[config.mk]
export PLATFORM = ihp-sg13g2
export DESIGN_NAME = parking_occupancy
export DESIGN_NICKNAME = d
export VERILOG_FILES = /design/src/rtl/parking_occupancy.sv
export SDC_FILE = /design/constraint.sdc
export NUM_CORES = 1
export LEC_CHECK = 0
export BUFFER_PORTS_ARGS = -buffer_cell sg13g2_buf_2
export CORE_AREA = 20 20 83 86
export CTS_BUF_LIST = sg13g2_buf_8
export DETAILED_ROUTE_END_ITERATION = 16
export DIE_AREA = 0 0 103 106
export GPL_TIMING_DRIVEN = 1
export PLACE_DENSITY = 0.76
export REMOVE_ABC_BUFFERS = 1
export SETUP_SLACK_MARGIN = 0.5
export SYNTH_ARGS = -nofsm -noshare
export SYNTH_HDL_FRONTEND = slang
export SYNTH_SLANG_ARGS = --single-unit
[constraint.sdc]
create_clock -name clk -period 1.4 [get_ports clk]
set_input_delay 0.21 -clock clk [delete_from_list [all_inputs] [get_ports clk]]
set_output_delay 0.21 -clock clk [all_outputs]
set_load 0.03 [all_outputs]
[src/rtl/parking_occupancy.sv]
// Parking-lot occupancy tracker: turns entry/exit passage pulses into a
// bounded occupancy count, free-space count, full/empty status, sticky
// error flags and a wrapping total-entries counter.
module parking_occupancy #(
  parameter int unsigned CAPACITY = 15,
  parameter int unsigned CNT_W    = 4,
  parameter int unsigned TOT_W    = 8
) (
  input  logic             clk,
  input  logic             reset,
  input  logic             car_in,
  input  logic             car_out,
  input  logic             err_clr,
  output logic [CNT_W-1:0] count,
  output logic [CNT_W-1:0] free,
  output logic             full,
  output logic             empty,
  output logic             err_full,
  output logic             err_empty,
  output logic [TOT_W-1:0] total_in
);

  localparam logic [CNT_W-1:0] CAP = CNT_W'(CAPACITY);

  logic [CNT_W-1:0] count_q, count_d;
  logic [TOT_W-1:0] total_q, total_d;
  logic             err_full_q, err_full_d;
  logic             err_empty_q, err_empty_d;
  logic             in_d_q, in_d_d;
  logic             out_d_q, out_d_d;
  logic             ev_in, ev_out;

  // Rising-edge events plus next-state for counters and sticky flags
  always_comb begin
    count_d     = count_q;
    total_d     = total_q;
    err_full_d  = err_full_q;
    err_empty_d = err_empty_q;
    in_d_d      = car_in;
    out_d_d     = car_out;

    ev_in  = car_in & ~in_d_q;
    ev_out = car_out & ~out_d_q;

    // Clear first so that a same-cycle set condition below wins
    if (err_clr) begin
      err_full_d  = 1'b0;
      err_empty_d = 1'b0;
    end

    if (ev_in && ev_out) begin
      // A car entered and another left: occupancy unchanged, entry still counted
      total_d = total_q + TOT_W'(1);
    end else if (ev_in) begin
      if (count_q < CAP) begin
        count_d = count_q + CNT_W'(1);
        total_d = total_q + TOT_W'(1);
      end else begin
        err_full_d = 1'b1;
      end
    end else if (ev_out) begin
      if (count_q != '0) begin
        count_d = count_q - CNT_W'(1);
      end else begin
        err_empty_d = 1'b1;
      end
    end
  end

  // State registers with synchronous reset
  always_ff @(posedge clk) begin
    if (reset) begin
      count_q     <= '0;
      total_q     <= '0;
      err_full_q  <= 1'b0;
      err_empty_q <= 1'b0;
      in_d_q      <= 1'b0;
      out_d_q     <= 1'b0;
    end else begin
      count_q     <= count_d;
      total_q     <= total_d;
      err_full_q  <= err_full_d;
      err_empty_q <= err_empty_d;
      in_d_q      <= in_d_d;
      out_d_q     <= out_d_d;
    end
  end

  // Status derived from the count register only
  always_comb begin
    count     = count_q;
    free      = CAP - count_q;
    full      = (count_q == CAP);
    empty     = (count_q == '0);
    err_full  = err_full_q;
    err_empty = err_empty_q;
    total_in  = total_q;
  end

endmodule
==> metrics.csv, run 1 <==
stage,metric,value,unit
route,drt-pass1-iter-count,4,
sta,slew_viol_final,0,
sta,hold_viol,0,
sta,slew_headroom,0.909,
placement,hpwl,2.41,mm
route,wl_metal3,1.43,mm
clocking,clk_path_buf_depth,2,
floorplan,start_util,0.417,
min_path,worstHoldEndpoint,total_in[5],
finish,drive_gt1_frac,0.321,
global_routing,grt_first_pass_wirelength,5.44,mm
yosys,postSynthCellCount,96,
finish,syn2layout_area_growth,45.8,%
floorplan,row_count,16,
floorplan,die_area,10900,sq um
critical_path,crit_type,reg -> reg,
finish,antennaDiodeCount,0,
clocking,root_buffer,buf_8,
clocking,clkTransAtPathRegs,0.02,ns
critical_path,worstPathMaxFanout,5,
floorplan,core,3770,sq um
floorplan,die_width,103,um
critical_path,reg2reg_slack,0.39,ns
min_path,worstHoldPathType,in -> reg,
power_and_ir_drop,peakVddDrop,2.98,mV
yosys,synth_top_area_frac,0.498,
critical_path,regToRegStartpoint,count[1],
sta,post-route-min-period,1.01,ns
floorplan,tap_cells,0,
global_routing,antenna_found_initial,0,
min_path,whs_path_depth,2,
yosys,synthFlopType,dfrbpq_1,
sta,worst_pin_slew,0.228,ns
yosys,yosysTopAreaCell,dfrbpq_1,
sta,setup_violations,0,
sta,hold-worst-slack,0.238,ns
route,vias,881,
clocking,clkLatencyLatePin,0.14,ns
placement,gp_congestion,0.515,
yosys,synth.yosys.warnings,1,
clocking,htree_levels,2,
sta,drv_fanout,0,
critical_path,reg2regPathDepth,5,
sta,setup_tns,0,ns
yosys,ys_seq_elements,16,
power_and_ir_drop,power_density,566,nW/um^2
yosys,synth.distinct_cells,24,
clocking,cts.sinks,16,
route,highest_layer,Metal4,
route,drt_iter0_drc,64,
run_status,status,"finished, final reports clean",
route,routed_wl,3.47,mm
route,drc,0,
global_routing,globalRouteTotalUtil,0.0470,
route,final_antenna_net_count,0,
global_routing,grt_max_degree,9,
yosys,synth_area_leaders,"dfrbpq_1, mux2_1, a21oi_1",
min_path,min-delay-start,reset,
run,cap_violations,0,
yosys,synth.most_common_cell,dfrbpq_1,
sta,rsz0062_at_grt,true,
placement,numPortBuffers,24,
finish,nNetsFinal,172,
global_routing,grt_pass1_vias,895,
global_routing,overflow,0,
yosys,synth_area,1570,sq um
clocking,cts_tree,done,
sta,finalCritPeriodShare,0.720,
route,wl_per_cell,21.0,um
clocking,numCtsBuffers,5,
critical_path,end_kind,flip-flop,
placement,placed_cells,135,
critical_path,required,1.42,ns
yosys,avgSynthCellArea,16.4,sq um
clocking,hold_buffers,0,
route,wl_metal4,89,um
power_and_ir_drop,p_leak,105,nW
sta,clock-skew-final,0.00156,ns
yosys,synthTopCellsByCount,"dfrbpq_1, nor2_1, a21oi_1, inv_1",
finish,final_core_util,0.608,
yosys,yosysSeqAreaShare,0.498,
critical_path,critPathLaunchType,flip-flop,
critical_path,r2r_end,count[2],
critical_path,arrival,1.03,ns
finish,fin_cells,165,
floorplan,num_io_pins,25,
floorplan,die_h,106,um
route,wl_metal2,1.95,mm
route,drt-vias-per-instance,5.34,
sta,max_freq,991,MHz
-- metal layers --
| metal | global-route usage | up-vias |
|---|---|---|
| Metal5 | 0 | - |
| Metal4 | 0 | 0 |
| Metal3 | 0.0652 | 20 |
| Metal2 | 0.133 | 388 |
| Metal1 | - | 473 |
-- through the flow --
| stage | cell area, sq um | power (mW) | setup WS, ns |
|---|---|---|---|
| after floorplan | 1670 | 0.792 | 0.159 |
| after global placement | 1900 | 0.851 | 0.267 |
| after detailed placement | 1900 | 0.856 | 0.222 |
| after CTS | 2230 | 1.27 | 0.433 |
| after global routing | 2290 | 1.35 | 0.356 |
| final | 2290 | 1.30 | 0.391 |
-- layout by cell type (no fill, tap or decap), types with 4 or more instances in the layout --
cell type,n
buf_2,27
buf_1,21
tiehi,16
nor2_1,10
dfrbpq_1,9
a21oi_1,7
buf_8,7
dfrbpq_2,7
nand3_1,6
o21ai_1,6
inv_1,5
nand4_1,5
mux2_1,5
nand2b_1,4
nor2b_1,4
-- report_power, final --
part	total, mW	switching [mW]	internal, mW
logic	0.237	0.135	0.102
clock network	0.388	0.126	0.262
registers	0.672	0.0145	0.658
total	1.30	0.276	1.02
-- registers in the layout, indices dropped and copies added (netlist names) --
register,cells
out_d_q,1
err_full,1
err_empty,1
count,4
total_in,8
in_d_q,1
-- what timing repair did --
item                                    CTS  global route
setup buffers                            21             4
endpoints found under the setup margin   15            16
pin swaps                                10             9
resized for setup                        16             7
-- kinds of logic after synthesis --
kind of cell / count (synthesis) / synth area share
other: 1 / 0.00461
AOI/OAI and AO/OA: 18 / 0.110
and+or+nand+nor: 45 / 0.278
buffers and inverters: 9 / 0.0335
muxes: 5 / 0.0577
xor gates and xnor gates: 2 / 0.0185
DFF: 16 / 0.498
-- layout make-up --
cell class	instances	area (sq um)
flip-flops and latches	16	797
repair buffers	51	459
fillers	210	1480
tie cells	16	116
inverters	7	41.7
multi-input cells	70	762
clock buffers	5	118
-- critical path, cell delays in order, from the launching register on --
cell	delay (ns)
dfrbpq_2	0.19
nand4_1	0.07
buf_2	0.10
nand3_1	0.20
a22oi_1	0.15
mux2_1	0.18
-- worst max path at each step --
stage                         from           to  slack (ns)  depth (start not counted)
final                     count[1]     count[2]        0.39                          5
after global placement    count[2]  total_in[3]        0.27                          4
after global routing      count[1]  total_in[3]        0.36                          6
after detailed placement  count[0]  total_in[3]        0.22                          4
after floorplan           count[0]  total_in[4]        0.16                          5
after CTS                 count[2]     count[2]        0.43                          5
Power figures use the tool's default switching activity.
==> run 2: changes to the inputs <==
- ABC_AREA: not set -> 1
- PLACE_DENSITY: 0.76 -> 0.78
- clock period: 1.4 -> 0.8 ns (I/O delays scaled with it)
==> metrics.csv, run 2 <==
stage,metric,value,unit,change
placement,gp_congestion,0.530,,+3.0%
route,wl_per_cell,21.8,um,+3.7%
run_status,status,"complete, but fails checks",,
yosys,synth_comb_area_leader,simple AND/OR/NAND/NOR gates,,
power_and_ir_drop,clockPowerShare,0.255,,-0.044
yosys,yosysSeqAreaShare,0.506,,+0.00817
floorplan,core,3770,sq um,unchanged
yosys,yosysTopAreaCell,dfrbpq_1,,
sta,drv_fanout,0,,unchanged
finish,antennaDiodeCount,0,,unchanged
run,cap_violations,0,,unchanged
yosys,synth.yosys.warnings,1,,unchanged
finish,layout_common_cells,"buf_1, buf_8, buf_2, tiehi, nand2_1",,
sta,hold_viol,0,,unchanged
route,wl_metal4,117,um,+31%
critical_path,arrival,1.01,ns,-0.02 ns
global_routing,overflow,0,,unchanged
min_path,worstHoldPathType,in -> reg,,
power_and_ir_drop,peakVddDrop,7.34,mV,+150%
sta,post-route-min-period,1.01,ns,+0.00237 ns
sta,setup_ws,-0.211,ns,-0.602 ns
placement,place_ws,-0.156,ns,-0.378 ns
finish,nNetsFinal,216,,+26%
clocking,root_buffer,buf_8,,
global_routing,grt_use_metal4,0,,unchanged
critical_path,critPathLaunchType,flip-flop,,
floorplan,start_util,0.410,,-0.00673
yosys,synth_area_leaders,"dfrbpq_1, nand2_1, xnor2_1",,
sta,setup_violations,17,,+17
route,wl_metal2,2.81,mm,+44%
yosys,synth_compound_area_frac,0.101,,-0.00873
finish,syn2layout_area_growth,106,%,
yosys,ys_seq_elements,16,,unchanged
route,vias,1047,,+19%
clocking,htree_levels,2,,unchanged
yosys,postSynthCellCount,107,,+11%
sta,finalCritPeriodShare,1.26,,+0.543
placement,numPortBuffers,24,,unchanged
yosys,synthSimpleGateAreaFrac,0.247,,-0.0306
floorplan,die_h,106,um,unchanged
sta,setup_tns,-2.33,ns,-2.33 ns
floorplan,num_io_pins,25,,unchanged
clocking,hold_buffers,0,,unchanged
floorplan,tap_cells,0,,unchanged
power_and_ir_drop,p_switching,596,uW,+120%
route,drt-vias-per-instance,5.01,,-6.2%
finish,largest_register_ffs,8,,unchanged
global_routing,antenna_found_initial,0,,unchanged
clocking,clk_path_buf_depth,2,,unchanged
power_and_ir_drop,p_comb_frac,0.306,,+0.123
global_routing,top_usage_layer,Metal2,,
clocking,cts_tree,done,,
yosys,synth_area,1550,sq um,-1.6%
yosys,synth.distinct_cells,20,,-17%
global_routing,grt_pass1_vias,998,,+12%
route,drt-pass1-iter-count,4,,unchanged
yosys,synth_top_area_frac,0.506,,+0.00817
critical_path,worstPathMaxFanout,6,,+1
power_and_ir_drop,finalPower,2.68,mW,+110%
sta,max_freq,989,MHz,-0.23%
route,drt_iter0_drc,96,,+50%
sta,worst_pin_slew,0.158,ns,-0.0696 ns
finish,drive_gt1_frac,0.478,,+0.157
finish,final_common_cell,buf_1,,
placement,placed_cells,182,,+35%
min_path,whs_path_depth,2,,unchanged
yosys,synthFlopType,dfrbpq_1,,
sta,slew_headroom,0.937,,+0.0278
clocking,clkLatencyLatePin,0.14,ns,about the same
power_and_ir_drop,pwr-share-seq,0.438,,-0.080
power_and_ir_drop,power_density,839,nW/um^2,+48%
yosys,synth.area.mux_share,0,,-0.0577
floorplan,die_width,103,um,unchanged
yosys,avgSynthCellArea,14.5,sq um,-12%
clocking,numCtsBuffers,5,,unchanged
run_status,failed_checks,negative setup slack,,
sta,hold-worst-slack,0.156,ns,-0.0826 ns
global_routing,globalRouteTotalUtil,0.0558,,+0.00877
yosys,synth.most_common_cell,nand2_1,,
critical_path,reg2regPathDepth,7,,+2
route,wl_metal3,1.63,mm,+14%
yosys,synth_xor_area_frac,0.0750,,+0.0566
sta,clock-skew-final,0.00170,ns,+0.000139 ns
clocking,clkTransAtPathRegs,0.02,ns,about the same
critical_path,end_kind,flip-flop,,
route,drc,0,,unchanged
critical_path,required,0.80,ns,-0.62 ns
finish,fin_cells,209,,+27%
power_and_ir_drop,switching_share,0.222,,+0.0101
global_routing,grt_first_pass_wirelength,6.36,mm,+17%
global_routing,metal3_usage,0.0708,,+0.00560
floorplan,row_count,16,,unchanged
sta,rsz0062_at_grt,true,,
sta,slew_viol_final,0,,unchanged
power_and_ir_drop,intPower,2.08,mW,+100%
yosys,synthTopCellsByCount,"nand2_1, dfrbpq_1, inv_1, nor2_1, a21oi_1",,
global_routing,grt_max_degree,8,,-1
global_routing,grtUsagemetal2,0.167,,+0.0340
route,routed_wl,4.55,mm,+31%
clocking,cts.sinks,16,,unchanged
placement,hpwl,2.76,mm,+15%
critical_path,crit_type,reg -> reg,,
route,final_antenna_net_count,0,,unchanged
floorplan,die_area,10900,sq um,unchanged
power_and_ir_drop,p_leak,80.4,nW,-24%
[run 2: layer usage]
metal	up-vias	part of all wire
Metal2	474	0.62
Metal4	0	0.026
Metal1	544	-
Metal5	-	0
Metal3	29	0.36
[run 2: critical path: stages (launching register included)]
cell	delay, ns
dfrbpq_2	0.20
nand4_1	0.14
o21ai_1	0.12
buf_2	0.14
inv_4	0.06
nand2b_2	0.04
xnor2_1	0.08
nor2_1	0.10
[run 2: power groups by stage]
stage	registers [mW]	clock network (mW)	logic, mW
2_1_floorplan	1.21	0	0.173
3_3_place_gp	1.16	0	0.386
3_5_place_dp	1.17	0	0.393
4_1_cts	1.17	0.693	0.688
5_1_grt	1.18	0.725	0.869
6_report	1.17	0.684	0.821
[run 2: layout make-up]
| type | count | area (sq um) |
|---|---|---|
| timing repair buffer | 83 | 1280 |
| fill | 122 | 579 |
| tie | 16 | 116 |
| multi-input combinational | 72 | 746 |
| sequential | 16 | 806 |
| inverter | 17 | 127 |
| clock buffer | 5 | 118 |
[run 2: logic make-up after synthesis]
logic type      count (synthesis)
flops                          16
simple gates                   47
other cells                     1
compound gates                 17
xor+xnor                        8
buf+inv                        18
[run 2: worst paths after layout]
path,from,to,slack (ns)
min reg2reg,total_in[7],total_in[7],0.33
min,reset,in_d_q,0.16
max,count[3],total_in[3],-0.21
max reg2reg,count[3],total_in[3],-0.21
[run 2: what timing repair did]
item | in CTS | in global routing
endpoints found under the setup margin | 34 | 36
gates resized for setup | 91 | 33
setup buffers | 10 | 12
pin swaps | 13 | 15
[run 2: metrics by stage]
step	util	area, sq um
after floorplan	-	1650
after global placement	0.567	2140
after detailed placement	0.567	2140
after CTS	0.763	2880
after global routing	0.847	3200
final	0.847	3200
==> run 3: changes to the inputs <==
- BUFFER_PORTS_ARGS: -buffer_cell sg13g2_buf_2 -> not set
- CTS_CLUSTER_DIAMETER: not set -> 30
- DONT_BUFFER_PORTS: not set -> 1
- PLACE_DENSITY: 0.78 -> 0.7
==> metrics.csv, run 3 (synthesis results as in run 2) <==
stage,metric,value,unit,change
floorplan,die_h,106,um,unchanged
clocking,numCtsBuffers,5,,unchanged
critical_path,critPathLaunchType,flip-flop,,
clocking,clk_path_buf_depth,2,,unchanged
sta,setup_violations,15,,-2
finish,layout_common_cells,"buf_8, buf_1, tiehi, nand2_1, buf_2",,
power_and_ir_drop,clockPowerShare,0.267,,+0.012
clocking,clkTransAtPathRegs,0.02,ns,about the same
route,drt_iter0_drc,66,,-31%
sta,post-route-min-period,0.967,ns,-0.0437 ns
floorplan,tap_cells,0,,unchanged
finish,largest_register_ffs,8,,unchanged
finish,final_common_cell,buf_8,,
floorplan,start_util,0.410,,unchanged
critical_path,r2r_end,count[2],,
power_and_ir_drop,switching_share,0.215,,-0.00722
floorplan,die_width,103,um,unchanged
clocking,htree_levels,2,,unchanged
power_and_ir_drop,p_switching,550,uW,-7.7%
sta,clock-skew-final,0.00135,ns,-0.000346 ns
route,drc,0,,unchanged
power_and_ir_drop,finalPower,2.56,mW,-4.6%
run,cap_violations,0,,unchanged
min_path,worstHoldPathType,in -> reg,,
clocking,hold_buffers,0,,unchanged
sta,rsz0062_at_grt,true,,
finish,fillers,148,,+21%
sta,slew_viol_final,0,,unchanged
sta,finalCritPeriodShare,1.21,,-0.0546
power_and_ir_drop,intPower,2.01,mW,-3.7%
min_path,min-delay-start,reset,,
run_status,status,"complete, but fails checks",,
global_routing,grt_first_pass_wirelength,5.56,mm,-13%
clocking,cts.sinks,16,,unchanged
floorplan,die_area,10900,sq um,unchanged
sta,drv_fanout,0,,unchanged
critical_path,crit_type,reg -> reg,,
run_status,failed_checks,negative setup slack,,
floorplan,num_io_pins,25,,unchanged
global_routing,overflow,0,,unchanged
sta,hold-worst-slack,0.0324,ns,-0.123 ns
route,final_antenna_net_count,0,,unchanged
floorplan,row_count,16,,unchanged
finish,nNetsFinal,201,,-6.9%
finish,syn2layout_area_growth,89.6,%,
global_routing,antenna_found_initial,0,,unchanged
critical_path,worstPathMaxFanout,7,,+1
power_and_ir_drop,power_density,871,nW/um^2,+3.9%
finish,regArea,806,sq um,unchanged
clocking,cts_tree,done,,
sta,slew_headroom,0.939,,+0.00215
placement,numPortBuffers,0,,-100%
finish,multiInputGateArea,711,sq um,-4.6%
min_path,worstHoldEndpoint,total_in[5],,
power_and_ir_drop,pwr-share-seq,0.462,,+0.024
clocking,root_buffer,buf_8,,
critical_path,end_kind,flip-flop,,
power_and_ir_drop,p_comb_frac,0.271,,-0.035
sta,worst_pin_slew,0.153,ns,-0.00540 ns
global_routing,grt_max_degree,12,,+4
min_path,whs_path_depth,1,,-1
sta,setup_ws,-0.167,ns,+0.0437 ns
sta,hold_viol,0,,unchanged
critical_path,regToRegStartpoint,count[2],,
route,routed_wl,4.06,mm,-11%
placement,gp_congestion,0.542,,+2.2%
power_and_ir_drop,p_leak,88.5,nW,+10%
clocking,clkLatencyLatePin,0.14,ns,about the same
power_and_ir_drop,peakVddDrop,5.44,mV,-26%
route,wl_per_cell,20.9,um,-3.9%
floorplan,core,3770,sq um,unchanged
critical_path,required,0.81,ns,about the same
critical_path,reg2reg_slack,-0.17,ns,+0.04 ns
finish,drive_gt1_frac,0.428,,-0.0506
route,vias,938,,-10%
sta,max_freq,1030,MHz,+4.5%
route,drt-pass1-iter-count,4,,unchanged
route,drt-vias-per-instance,4.84,,-3.5%
finish,antennaDiodeCount,0,,unchanged
sta,setup_tns,-1.90,ns,+0.438 ns
critical_path,reg2regPathDepth,7,,unchanged
placement,hpwl,2.55,mm,-7.7%
global_routing,globalRouteTotalUtil,0.0483,,-0.00751
critical_path,arrival,0.98,ns,-0.03 ns
global_routing,grt_pass1_vias,848,,-15%
-- run 3: cell count changes in the layout (fill, tap and decap cells not counted), sizes merged --
cell	change
buf	-15
-- run 3: metrics by stage --
stage | instances | cell area, sq um | worst slack [ns] | util
detailed placement | 167 | 2000 | -0.144 | 0.529
finish | 194 | 2930 | -0.167 | 0.777
floorplan | 121 | 1650 | -0.350 | -
CTS | 181 | 2580 | -0.120 | 0.683
global route | 194 | 2930 | -0.226 | 0.777
global placement | 167 | 2000 | -0.113 | 0.529
-- run 3: worst max-delay path by stage --
stage,start,end,depth (start not counted)
final,count[2],count[2],7
after global routing,count[2],count[2],7
after CTS,count[0],total_in[6],6
after detailed placement,count[0],count[3],6
after global placement,count[0],count[3],6
after floorplan,count[0],total_in[3],6
-- run 3: what timing repair did --
action                     in CTS  in global routing
gates cloned                    0                  0
pin swaps                       6                  7
setup buffers                   9                 13
setup endpoints to repair      34                 34
resized for setup              86                 37
-- run 3: power groups by stage --
stage | combinational, mW | clock (mW) | sequential [mW]
2_1_floorplan | 0.173 | 0 | 1.21
3_3_place_gp | 0.340 | 0 | 1.16
3_5_place_dp | 0.344 | 0 | 1.16
4_1_cts | 0.517 | 0.695 | 1.17
5_1_grt | 0.727 | 0.721 | 1.18
6_report | 0.692 | 0.683 | 1.18
-- run 3: cell type report --
class                      instances  area share
sequential                        16       0.275
inverter                          17      0.0414
clock buffer                       5      0.0402
tie                               16      0.0396
multi-input combinational         72       0.242
timing repair buffer              68       0.362
-- run 3: routing by layer --
layer	global-route usage	part of all wire	routed length, um
Metal5	0	0	0
Metal2	0.139	0.62	2520
Metal4	0	0.018	74
Metal3	0.0652	0.36	1470
-- run 3: critical path: stages, from the launching register on --
cell	delay, ns
dfrbpq_2	0.21
nand4_1	0.15
buf_2	0.13
nand3_1	0.05
nand2_2	0.07
buf_8	0.09
o21ai_1	0.10
a21oi_1	0.06
